**src/rtl/n64_bit_encoder.sv**
```systemverilog
// n64_bit_encoder: serialises one N64 one-wire command frame.
// Each data bit becomes a 4-slot pulse-width code on line_oe (1 = pull line low).
// Data comes from an external rotating shift register: din is its dout and
// bit_req drives its enable.
// Optional macro N64_STOP_BIT_EN: appends the console stop bit (1 slot low, 2 slots high).
// With the macro undefined, done follows the last data bit directly.
module n64_bit_encoder #(
   parameter int QDIV  = 12,  // clk cycles per 1 us slot, >= 2
   parameter int NBITS = 8    // data bits per frame, 1..64
) (
   input  logic clk,
   input  logic rstn,
   input  logic start,
   input  logic din,
   output logic bit_req,
   output logic line_oe,
   output logic busy,
   output logic done
);

   localparam int TW = $clog2(QDIV);
   localparam int CW = $clog2(NBITS + 1);

   localparam logic [1:0] S_IDLE = 2'd0;
   localparam logic [1:0] S_DATA = 2'd1;
`ifdef N64_STOP_BIT_EN
   localparam logic [1:0] S_STOP = 2'd2;
`endif

   logic [1:0]    state_q, state_d;
   logic [TW-1:0] timer_q, timer_d;
   logic [1:0]    slot_q, slot_d;
   logic [CW-1:0] bit_cnt_q, bit_cnt_d;
   logic          cur_bit_q, cur_bit_d;
   logic          line_oe_d, bit_req_d, busy_d, done_d;
   logic          slot_tick, last_bit;

   assign slot_tick = (timer_q == TW'(QDIV - 1));
   assign last_bit  = (bit_cnt_q == CW'(NBITS - 1));

   // Next-state: slot timer, slot/bit counters, FSM and bit capture
   always_comb begin
      state_d   = state_q;
      timer_d   = timer_q;
      slot_d    = slot_q;
      bit_cnt_d = bit_cnt_q;
      cur_bit_d = cur_bit_q;
      done_d    = 1'b0;
      case (state_q)
         S_IDLE: begin
            if (start) begin
               state_d   = S_DATA;
               timer_d   = '0;
               slot_d    = 2'd0;
               bit_cnt_d = '0;
            end
         end
         S_DATA: begin
            // Shift register output is valid one cycle after bit_req: first cycle of slot0
            if (slot_q == 2'd0 && timer_q == '0) begin
               cur_bit_d = din;
            end
            if (slot_tick) begin
               timer_d = '0;
               slot_d  = slot_q + 2'd1;
               if (slot_q == 2'd3) begin
                  if (last_bit) begin
                     bit_cnt_d = '0;
`ifdef N64_STOP_BIT_EN
                     state_d = S_STOP;
`else
                     state_d = S_IDLE;
                     done_d  = 1'b1;
`endif
                  end else begin
                     bit_cnt_d = bit_cnt_q + CW'(1);
                  end
               end
            end else begin
               timer_d = timer_q + TW'(1);
            end
         end
`ifdef N64_STOP_BIT_EN
         S_STOP: begin
            if (slot_tick) begin
               timer_d = '0;
               if (slot_q == 2'd2) begin
                  slot_d  = 2'd0;
                  state_d = S_IDLE;
                  done_d  = 1'b1;
               end else begin
                  slot_d = slot_q + 2'd1;
               end
            end else begin
               timer_d = timer_q + TW'(1);
            end
         end
`endif
         default: begin
            state_d = S_IDLE;
         end
      endcase
   end

   // Output decode from next state so every output is a plain register
   always_comb begin
      line_oe_d = 1'b0;
      busy_d    = (state_d != S_IDLE);
      bit_req_d = (state_d == S_DATA) && (slot_d == 2'd3) && (timer_d == TW'(QDIV - 1));
      case (state_d)
         S_DATA: begin
            case (slot_d)
               2'd0:    line_oe_d = 1'b1;
               2'd1:    line_oe_d = ~cur_bit_d;
               2'd2:    line_oe_d = ~cur_bit_d;
               default: line_oe_d = 1'b0;
            endcase
         end
`ifdef N64_STOP_BIT_EN
         S_STOP: begin
            line_oe_d = (slot_d == 2'd0);
         end
`endif
         default: begin
            line_oe_d = 1'b0;
         end
      endcase
   end

   // State and output registers; reset releases the line immediately
   always_ff @(posedge clk or negedge rstn) begin
      if (!rstn) begin
         state_q   <= S_IDLE;
         timer_q   <= '0;
         slot_q    <= 2'd0;
         bit_cnt_q <= '0;
         cur_bit_q <= 1'b0;
         line_oe   <= 1'b0;
         bit_req   <= 1'b0;
         busy      <= 1'b0;
         done      <= 1'b0;
      end else begin
         state_q   <= state_d;
         timer_q   <= timer_d;
         slot_q    <= slot_d;
         bit_cnt_q <= bit_cnt_d;
         cur_bit_q <= cur_bit_d;
         line_oe   <= line_oe_d;
         bit_req   <= bit_req_d;
         busy      <= busy_d;
         done      <= done_d;
      end
   end

endmodule

```
**config.mk**
```make
export PLATFORM = asap7
export DESIGN_NAME = n64_bit_encoder
export DESIGN_NICKNAME = d
export VERILOG_FILES = /design/src/rtl/n64_bit_encoder.sv
export SDC_FILE = /design/constraint.sdc
export NUM_CORES = 1
export LEC_CHECK = 0
export CAP_MARGIN = 25
export CORE_MARGIN = 1
export CORE_UTILIZATION = 60
export CORNER = WC
export DETAILED_ROUTE_END_ITERATION = 8
export DONT_BUFFER_PORTS = 1
export GPL_TIMING_DRIVEN = 0
export PLACE_DENSITY = 0.78
export SYNTH_ARGS = -nofsm -noshare
export SYNTH_HDL_FRONTEND = slang
export SYNTH_SLANG_ARGS = --single-unit
export TNS_END_PERCENT = 10
```
**constraint.sdc**
```tcl
# times in ps, capacitances in fF
create_clock -name clk -period 610 [get_ports clk]
set_input_delay 0 -clock clk [delete_from_list [all_inputs] [get_ports clk]]
set_output_delay 0 -clock clk [all_outputs]
set_load 2 [all_outputs]
```
# After elaboration in Yosys (flattened, before gate mapping)
# Index checks and enable logic that the tools add are counted.
# op_classes
n_reduce_logical	11
bitwise	1
mux	24
n_addsub	3
eq_ne	12
# ops
operator	count
$mux W4	6
$pmux W4 S2	2
$mux W2	6
$add A4 B1 Y4 const B	2
$eq A4 B4 Y1 const B	2
$pmux W2 S2	2
$mux W1	7
$eq A2 B1 Y1 const B	3
$eq A2 B2 Y1 const B	3
$logic_not A2 Y1	3
$ne A2 B2 Y1 const B	3
$eq A4 B3 Y1 const B	1
$logic_not A4 Y1	1
$reduce_and A4 Y1	1
$reduce_bool A2 Y1	2
$logic_and A1 B1 Y1	3
$add A2 B1 Y2 const B	1
$pmux W1 S2	1
$reduce_or A2 Y1	1
$not A1 Y1	1
# totals
ff_bits	17
output_inout_bits	4
word_cells	60

# Logic depth before layout (Yosys ltp)
# Gate-level depths: netlist of run 1.
# logic_depth
depth_word	8
ltp_mapped	6
ltp_nobuf	5

# Least setup slack after synthesis of run 1
# OpenSTA, ideal clock, no wires.
# synth_timing
kind	reg2reg
startpoint	reg timer_q[1]
endpoint	reg line_oe
n_path_buf	1
synth_period_minus_slack_ps	445.6
path_stages_with_launch	7
arrival_time_ps	434.7
path_slack_ps	164.4
cell_sequence	DFFASRHQNx1 > BUFx6f > OR4x1 > OR4x1 > OR5x1 > AND2x4 > AND2x4
# synth_via
elab_chain_cells	7
elab_cells_between_ends	17
classes_between	4 x eq/ne; 8 x mux; 1 x bitwise; 4 x reduce/logical
# synth_rtl
item	line	rtl
from (decl)	31	logic [TW-1:0] timer_q, timer_d;
from (signal assigned)	144	timer_q <= timer_d;
$eq A4 B4 Y1 / $logic_not A4 Y1 (equally long branches)	38, 60	
$mux W2 / $logic_and A1 B1 Y1 (equally long branches)	63, 60	
$pmux W2 S2 / $mux W1 (equally long branches)	49, 60	
$eq A2 B2 Y1, or another cell as far along	112	case (slot_d)
$reduce_or A2 Y1 (no source line) / $not A1 Y1 (equally long branches)	-	
$pmux W1 S2	112	
$mux W1 (*)	110	case (state_d)
via line_oe_d	35	logic line_oe_d, bit_req_d, busy_d, done_d;
to (signal assigned)	148	line_oe <= line_oe_d;
to (decl)	16	output logic line_oe,
# The timed path passes the listed nets; every way through them passes the cells marked *.
# A chain may end at the register's enable or synchronous reset.

# Worst setup path in the final report of run 1
# layout_timing
startpoint	reg timer_q[3]
endpoint	reg line_oe
# Same word-level chain as after synthesis.

==> results by group, run 1 <==
Timing
  – Final period util: 77.39%
  – WHS: 9.691 ps
  – Relative slew slack: 69.09%
  – Setup TNS: 0 ps
  – Least-Margin Pin Slew: 98.91 ps
  – Fmax: 2.118 GHz
  – Final setup fails: 0
  – Fin Clk Skew: 4.451 ps
  – Min cycle time layout: 472.1 ps
  – Max-slew violation count: 0
  – RSZ-0062 raised after global routing: false
  – Count of final hold-check violations: 0

Floorplanning
  – Die ar.: 41.36 um^2
  – Core area: 18.90 um^2
  – DIE HEIGHT: 6.431 um
  – # IOs: 8
  – Row count: 16
  – Die width: 6.431 um
  – Initial Util: 62.35%

Yosys
  – Distinct cells, synth: 22
  – Async S/R FF share, synth: 100.0%
  – Largest cells by area after synthesis: DFFASRHQNx1, OAI21x1, INVx1, NOR2x1, OAI22x1
  – Syn Inst Count: 81
  – Mapped Avg Cell Area: 0.1454 um^2
  – Post-synth top area share: 48.27%
  – Syn Std Cell Area: 11.78 um^2
  – Ys flop type: DFFASRHQNx1
  – Yosys top cell by area: DFFASRHQNx1
  – Fraction of the yosys area taken by sequential cells: 48.27%
  – Ys Warns: 1
  – #FFs+latches synth: 15

Drt
  – Drt total wl: 184 um
  – Avg Vias per Cell: 5.532
  – DRC: 0
  – Remaining antenna violation count after routing: 0
  – DRT Pass-1 Iters: 2
  – Avg WL per Cell: 1.305 um
  – Total number of vias: 780
  – Initial DRC count: 5

Power
  – Reg power frac: 43.5%
  – Leak Pwr: 126.9 nW
  – Switching power: 0.03169 mW
  – PD cells: 6076 mW/mm^2
  – Worst VDD drop: 2.391 mV
  – Internal: 0.05535 mW
  – Clock power frac: 13.7%
  – Net Sw Frac: 36.36%
  – Gate power share: 42.9%
  – Overall power: 0.08717 mW

Critical path
  – CP Capture Point: line_oe
  – Reg2reg end: line_oe
  – WS Path Type: reg -> reg
  – Worst EP arrival: 532 ps
  – Crit-path cells: OR4x1, OR4x1, OR5x1, AND2x4, AND2x4
  – Crit Path Max Fanout: 7
  – Crit path depth: 5
  – Slowest stage cell on the critical path: DFFASRHQNx1
  – FF-to-FF Start: timer_q[3]
  – Worst EP required: 670 ps
  – Reg-to-reg setup timing slack: 138 ps
  – CP startpoint kind: register
  – Crit path buffers/inverters: 0
  – Crit end category: register
  – Worst R2R Path Depth: 5
  – Crit path launch: timer_q[3]
  – Largest stage delay, worst path: 129 ps
  – Delay-heaviest family, CP: simple AND/OR/NAND/NOR gates

Placed design
  – Placed cells: 127
  – GPL Wtd Cong: 0.5089
  – HPWL Detailed: 133.3 um
  – Port Buffers: 0

Final layout
  – Register area: 5.686 um^2
  – Antenna diodes: 0
  – Ratio of cells with drive above 1 in the final layout: 25.69%
  – Area taken by multi-input logic gates: 5.132 um^2
  – Layout fillers: 109
  – Post-route non-filler standard cell count: 141
  – Fin nets: 114
  – Syn-to-layout area delta: 21.78%

CTS
  – CTS sink cnt: 15
  – Worst-Skew Late Latency: 62 ps
  – Deepest clock path buffer count: 2
  – Clock transition at path regs: 39 ps
  – # resized after CTS: 0
  – TritonCTS clock tree: built
  – Post-CTS Hold Buffers: 9
  – # H-tree levels: 1
  – Total CTS buffers: 3
  – Postcts setup bufs: 0
  – Root Buffer Master: BUFx2

Global route
  – All-Layer GR Usage: 5.841%
  – First-pass GRT wire length: 305 um
  – Vias in the first global route: 746
  – Pin count of the biggest net entering global routing: 16
  – Gr ovfl total: 0

Min path
  – Tightest Hold Check Type: in -> async

Job
  – Max-Cap Viols: 0

Outcome
  – Status: complete, no violations
==> sequential cells by signal, indices dropped and copies added (netlist names) <==
name,flops
bit_cnt_q,4
timer_q,4
slot_q,2
bit_req,1
cur_bit_q,1
done,1
line_oe,1
state_q,1
==> worst register-to-register path, stage by stage (launching register included) <==
cell,delay (ps)
DFFASRHQNx1,129
OR4x1,91
OR4x1,92
OR5x1,90
AND2x4,40
AND2x4,28
==> final cells by class <==
class,count,share of cell area (%)
tie,15,4.573
sequential,15,39.63
buffer,3,2.134
multi-input combinational,48,35.77
clock buffer,4,2.033
tap,32,6.504
timing repair buffer,10,5.081
inverter,14,4.268
==> layout by cell type, fill, tap and decap left out <==
master,synthesis,final
NAND2x1,4,4
OR5x1,2,2
OA21x2,4,4
AOI21x1,2,2
TIEHIx1,1,15
OR4x1,4,4
AND2x4,2,2
BUFx3,1,1
AO33x2,1,1
OAI21x1,6,6
OR3x1,2,2
AND3x1,2,2
NOR2x1,6,6
BUFx2,1,15
DFFASRHQNx1,15,15
AND4x1,2,2
BUFx6f,1,1
XNOR2x2,2,2
OAI22x1,3,3
OR2x2,2,2
INVx1,14,14
AO21x1,4,4
==> cell usage after synthesis, drive strengths merged, types with 3 or more instances <==
master	number
NOR2	6
OR4	4
BUF	3
DFFASRHQN	15
NAND2	4
OA21	4
INV	14
OAI21	6
OAI22	3
AO21	4
==> power by group through the flow <==
stage | Clock, mW | Combinational, mW | Sequential [mW]
finish | 0.0119 | 0.0374 | 0.0379
CTS | 0.0120 | 0.0369 | 0.0379
global placement | 0 | 0.0335 | 0.0381
global route | 0.0127 | 0.0389 | 0.0384
detailed placement | 0 | 0.0338 | 0.0386
floorplan | 0 | 0.0319 | 0.0372
==> stage by stage <==
stage / area (um^2) / util (%) / setup WS, ps
after floorplan: 12.39 / - / 164.4
after global placement: 13.33 / 70.52 / 147.1
after detailed placement: 13.33 / 70.52 / 143.5
after CTS: 14.27 / 75.54 / 136.3
after global routing: 14.35 / 75.93 / 127.9
final: 14.35 / 75.93 / 137.9
==> layer usage <==
metal	global-route usage [%]	vias up	routed length, um
M1	-	313	-
M2	11.15	422	67
M3	12.71	37	98
M4	2.020	8	13
M5	2.484	0	5
M6	0	0	0
M7	0	-	0
==> how the worst min path moves through the flow <==
stage	from	endpoint	slack, ps	cells after the start
finish	rstn	bit_req	10	4
global route	rstn	cur_bit_q	9	4
CTS	start	slot_q[1]	0.8	4
detailed placement	rstn	bit_req	-28	0
global placement	rstn	bit_req	-28	0
floorplan	rstn	bit_cnt_q[0]	-28	0
==> cells by family (layout without fill, tap and decap cells) <==
logic type | after synthesis | in the layout | share of synthesized area [%]
other cells | 1 | 15 | 0.3713
flops | 15 | 15 | 48.27
compound gates | 20 | 20 | 19.31
buf+inv | 17 | 31 | 7.797
xor+xnor | 2 | 2 | 2.723
simple gates | 26 | 26 | 21.53
(Power assumes the default switching activity.)
==> run 2, diff against run 1 <==
Settings changed: ABC_AREA from default to 1, CORE_ASPECT_RATIO from default to 0.75, CORE_UTILIZATION 60 to 55, PLACE_DENSITY 0.78 to 0.76.
Clock period 610 ps to 381 ps, I/O delays scaled along.
==> results by group, run 2 <==
Final layout
  – Most frequent cells in the layout: INVx1, NAND2x1, DFFASRHQNx1, TIEHIx1, BUFx2
  – Syn-to-layout area delta: 19.83%
  – Largest regs: bit_cnt_q (4), timer_q (4), slot_q (2)
  – Antenna diodes: 0
  – Fin nets: 135
  – Ratio of cells with drive above 1 in the final layout: 23.85%
  – Most common cell after layout, fill and taps aside: INVx1

Timing
  – Least-Margin Pin Slew: 101.1 ps
  – Count of final hold-check violations: 0
  – Fin Clk Skew: 5.146 ps
  – Setup ws final: 13.21 ps
  – Min cycle time layout: 367.8 ps
  – Setup TNS: 0 ps
  – Max-slew violation count: 0
  – Fmax: 2.719 GHz
  – Relative slew slack: 68.41%
  – Final setup fails: 0
  – RSZ-0062 raised after global routing: false
  – Final period util: 96.53%

Floorplanning
  – Initial Util: 58.99%
  – # IOs: 8
  – DIE HEIGHT: 6.318 um
  – Core area: 23.18 um^2
  – Die ar.: 49.01 um^2
  – Row count: 15
  – Die width: 7.757 um

Power
  – Leak Pwr: 151.8 nW
  – Worst VDD drop: 5.890 mV
  – PD cells: 12380 mW/mm^2

Min path
  – Tightest Hold Check Type: in -> async

Yosys
  – Syn Inst Count: 101
  – Ys Warns: 1
  – #FFs+latches synth: 15
  – Mapped Avg Cell Area: 0.1354 um^2
  – Ys flop type: DFFASRHQNx1
  – Async S/R FF share, synth: 100.0%
  – Yosys top cell by area: DFFASRHQNx1
  – Post-synth top area share: 41.58%
  – Xor/xnor share of the synthesized area: 2.345%
  – Simple-Gate Fraction of Synth Area: 27.51%
  – Distinct cells, synth: 23
  – Compound-Gate Fraction of Synth Area: 17.80%
  – Largest family of logic cells by synthesized area: simple AND/OR/NAND/NOR gates
  – Adder-cell share of the synthesized area: 0%
  – Top-count cell post-synth: INVx1
  – Syn Std Cell Area: 13.68 um^2
  – Fraction of the yosys area taken by sequential cells: 41.58%
  – Most frequent cells after synthesis: INVx1, DFFASRHQNx1, NAND2x1
  – Largest cells by area after synthesis: DFFASRHQNx1, NAND2x1, OAI21x1, NOR2x1, INVx1

CTS
  – Root Buffer Master: BUFx2
  – Total CTS buffers: 3
  – CTS sink cnt: 15
  – Clock transition at path regs: 42 ps
  – Deepest clock path buffer count: 2
  – Worst-Skew Late Latency: 65 ps
  – TritonCTS clock tree: built
  – # H-tree levels: 1

Critical path
  – WS Path Type: reg -> reg
  – Largest stage delay, worst path: 135 ps
  – Crit Path Max Fanout: 5
  – Worst EP required: 418 ps
  – Reg-to-reg setup timing slack: 13 ps
  – Worst EP arrival: 405 ps
  – Crit-path cells: NAND2x1, NOR2x1, NAND3x1, BUFx2, NAND2x1, OAI21x1, AND2x4
  – Crit end category: register
  – Crit path buffers/inverters: 1
  – CP startpoint kind: register
  – Slowest stage cell on the critical path: DFFASRHQNx1
  – Delay-heaviest family, CP: simple AND/OR/NAND/NOR gates
  – Most frequent CP cell: NAND2x1

Drt
  – Avg Vias per Cell: 5.263
  – Total number of vias: 842
  – Remaining antenna violation count after routing: 0
  – Drt total wl: 203 um
  – Initial DRC count: 15
  – Avg WL per Cell: 1.269 um
  – DRC: 0
  – DRT Pass-1 Iters: 2

Global route
  – Gr ovfl total: 0
  – Pin count of the biggest net entering global routing: 16
  – First-pass GRT wire length: 362 um
  – Vias in the first global route: 835
  – All-Layer GR Usage: 6.008%

Placed design
  – Port Buffers: 0
  – GPL Wtd Cong: 0.4708
  – HPWL Detailed: 153 um
  – Post-Place Setup Slack: 16.62 ps

Outcome
  – Status: complete, no violations

Job
  – Max-Cap Viols: 0
-- run 2: cell types whose count changed in the layout (fill, tap and decap cells not counted), moves of 3 or more --
cell	before	now
INVx1	14	17
NAND2x1	4	15
NAND3x1	0	3
NOR2x1	6	9
AO21x1	4	8
OR4x1	4	0
-- run 2: worst min-delay path: cells and delay by family --
kind                   cells  cell delay, ps
buffers and inverters      4             125
-- run 2: worst paths after layout --
path,from,end,cells after the start
worst min-delay path,rstn,bit_cnt_q[1],4
worst max register to register,timer_q[0],line_oe,7
worst max-delay path,timer_q[0],line_oe,7
max in group asynchronous,rstn,cur_bit_q,4
min in group clk,start,state_q[0],6
worst min register to register,bit_cnt_q[3],bit_cnt_q[3],2
-- run 2: metal layers --
layer | vias to the layer above | wire length (um) | track usage (%)
M7 | - | 0 | 0
M4 | 8 | 13 | 2.763
M3 | 27 | 98 | 11.33
M1 | 353 | - | -
M6 | 0 | 0 | 0
M5 | 0 | 7 | 2.684
M2 | 454 | 83 | 12.99
-- run 2: stage by stage --
step	hold slack, ps	cell area [um^2]	instances	total power, mW	utilization (%)
2_1_floorplan	-28.25	14.29	115	0.1643	-
3_3_place_gp	-27.90	15.16	145	0.1708	65.41
3_5_place_dp	-27.93	15.16	145	0.1726	65.41
4_1_cts	3.203	16.32	159	0.2024	70.38
5_1_grt	9.581	16.39	160	0.2119	70.69
6_report	7.397	16.39	160	0.2028	70.69
-- run 2: layout make-up --
type | count | area [um^2]
Fill cell | 133 | 6.794
Inverter | 20 | 0.9331
Multi-Input combinational cell | 62 | 6.517
Timing Repair Buffer | 11 | 0.8019
Sequential cell | 15 | 5.686
Tie cell | 15 | 0.6561
Tap cell | 30 | 0.8748
Clock buffer | 4 | 0.4228
Buffer | 3 | 0.4957
-- run 2: logic make-up (layout without fill, tap and decap cells) --
group           count (synthesis)  in the layout
other cells                     1             15
flops                          15             15
simple gates                   37             37
buf+inv                        23             38
compound gates                 23             23
xor+xnor                        2              2
-- run 2: repair_timing --
item | 4_1_cts | 5_1_grt
hold buffers | 10 | 0
endpoints found under the setup margin | 0 | 3
gates resized for setup | 0 | 0
setup buffers | 0 | 1
endpoints found under the hold margin | 27 | 0
-- run 2: power by group --
group	internal, mW	switching, mW	total (mW)	leakage, nW
logic	0.0483	0.0551	0.104	109
clock network	0.0149	0.0118	0.0267	7.07
registers	0.0543	0.0182	0.0726	35.6
total	0.118	0.0852	0.203	152
==> run 3, diff against run 2 <==
Settings changed: ABC_CLOCK_PERIOD_IN_PS from default to 317.
Clock period 381 ps to 317 ps, I/O delays scaled along.
==> results by group, run 3 (synthesized netlist as in run 2, its figures left out) <==
Final layout
  – Fin nets: 149
  – Antenna diodes: 0
  – Largest regs: bit_cnt_q (4), timer_q (4), slot_q (2)
  – Post-route cell area: 17.67 um^2
  – Most common cell after layout, fill and taps aside: BUFx2
  – Ratio of cells with drive above 1 in the final layout: 31.94%
  – Layout fillers: 113
  – Syn-to-layout area delta: 29.21%
  – Finished Core Util: 76.23%
  – Most frequent cells in the layout: BUFx2, INVx1, NAND2x1, DFFASRHQNx1, TIEHIx1

Drt
  – Avg WL per Cell: 1.310 um
  – Remaining antenna violation count after routing: 0
  – Initial DRC count: 12
  – DRC: 0
  – Total number of vias: 912
  – Drt total wl: 228 um
  – Avg Vias per Cell: 5.241
  – DRT Pass-1 Iters: 3

Critical path
  – Crit end category: register
  – Worst EP arrival: 376 ps
  – Crit Path Max Fanout: 8
  – WS Path Type: reg -> reg
  – CP startpoint kind: register
  – Worst EP required: 354 ps

Timing
  – Setup ws final: -22.50 ps
  – Final period util: 107.1%
  – Count of final hold-check violations: 0
  – Final setup fails: 6
  – Fin Clk Skew: 5.689 ps
  – Relative slew slack: 69.57%
  – Max-slew violation count: 0
  – Min cycle time layout: 339.5 ps
  – RSZ-0062 raised after global routing: true
  – WHS: 6.177 ps
  – Setup TNS: -108.5 ps
  – Fmax: 2.946 GHz
  – Least-Margin Pin Slew: 97.39 ps

Job
  – Max-Cap Viols: 0

Power
  – Gate power share: 58.5%
  – Internal: 0.1596 mW
  – Clock power frac: 11.8%
  – Leak Pwr: 175.2 nW
  – Reg power frac: 29.8%
  – Worst VDD drop: 8.674 mV
  – Overall power: 0.2713 mW
  – PD cells: 15350 mW/mm^2
  – Switching power: 0.1115 mW
  – Net Sw Frac: 41.11%

CTS
  – Worst-Skew Late Latency: 64 ps
  – Total CTS buffers: 3
  – Root Buffer Master: BUFx2
  – Deepest clock path buffer count: 2
  – CTS sink cnt: 15
  – Clock transition at path regs: 43 ps
  – # H-tree levels: 1
  – TritonCTS clock tree: built

Global route
  – Gr ovfl total: 0
  – Vias in the first global route: 882
  – All-Layer GR Usage: 6.503%
  – Pin count of the biggest net entering global routing: 16
  – First-pass GRT wire length: 385 um

Placed design
  – HPWL Detailed: 159.8 um
  – GPL Wtd Cong: 0.4729
  – Port Buffers: 0
  – Placed Area: 15.16 um^2

Floorplanning
  – Core area: 23.18 um^2
  – # IOs: 8
  – Row count: 15
  – Die width: 7.757 um
  – Initial Util: 58.99%
  – Die ar.: 49.01 um^2
  – DIE HEIGHT: 6.318 um

Min path
  – Tightest Hold Check Type: in -> async

Outcome
  – Status: finished with violations
  – Failing checks: negative setup slack
[run 3: power groups by stage]
stage	logic (mW)	registers (mW)	clock network, mW
after floorplan	0.111	0.0863	0
after global placement	0.117	0.0886	0
after detailed placement	0.119	0.0894	0
after CTS	0.157	0.0804	0.0327
after global routing	0.166	0.0819	0.0339
final	0.159	0.0807	0.0319
[run 3: per-stage QoR]
stage               cells  setup WS, ps
finish                174        -22.50
floorplan             115        -30.03
global placement      145        -46.90
global route          174        -31.53
detailed placement    145        -49.19
CTS                   174        -19.39
[run 3: critical path, cell delays in order, from the launching register on]
cell and delay, ps:
DFFASRHQNx1 100, BUFx12 52, INVx3 27, OA21x2 37, AO21x1 27, BUFx6f 32
OA21x2 33
[run 3: layout make-up]
cell class | count | area (um^2) | share of cell area [%]
multi-input combinational | 62 | 6.648 | 37.62
sequential | 15 | 5.686 | 32.18
timing repair buffer | 25 | 1.983 | 11.22
inverter | 20 | 0.9331 | 5.281
tap | 30 | 0.8748 | 4.950
tie | 15 | 0.6561 | 3.713
buffer | 3 | 0.4666 | 2.640
clock buffer | 4 | 0.4228 | 2.393
[run 3: routing by layer]
metal | part of all wire (%) | up-vias | wire [um] | global-route usage, %
M2 | 35 | 494 | 80 | 12.91
M4 | 7.5 | 8 | 17 | 2.591
M3 | 54 | 30 | 124 | 14.11
M6 | 0 | 0 | 0 | 0
M1 | - | 380 | - | -
M7 | 0 | - | 0 | 0
M5 | 2.2 | 0 | 5 | 2.078
[run 3: path summary, 6_finish.rpt]
path	startpoint	to	slack, ps	cells past startpoint
max	state_q[0]	bit_cnt_q[3]	-22	6
min	rstn	done	6	4
max reg2reg	state_q[0]	bit_cnt_q[3]	-22	6
min reg2reg	cur_bit_q	cur_bit_q	97	2
max in group asynchronous	rstn	bit_cnt_q[3]	277	4
min in group clk	start	state_q[0]	18	6
[run 3: what timing repair did]
action	in CTS	in global routing
endpoints found under the hold margin	27	0
hold buffers	10	0
pin swaps	5	0
endpoints found under the setup margin	7	7
resized for setup	2	0
setup buffers	15	0
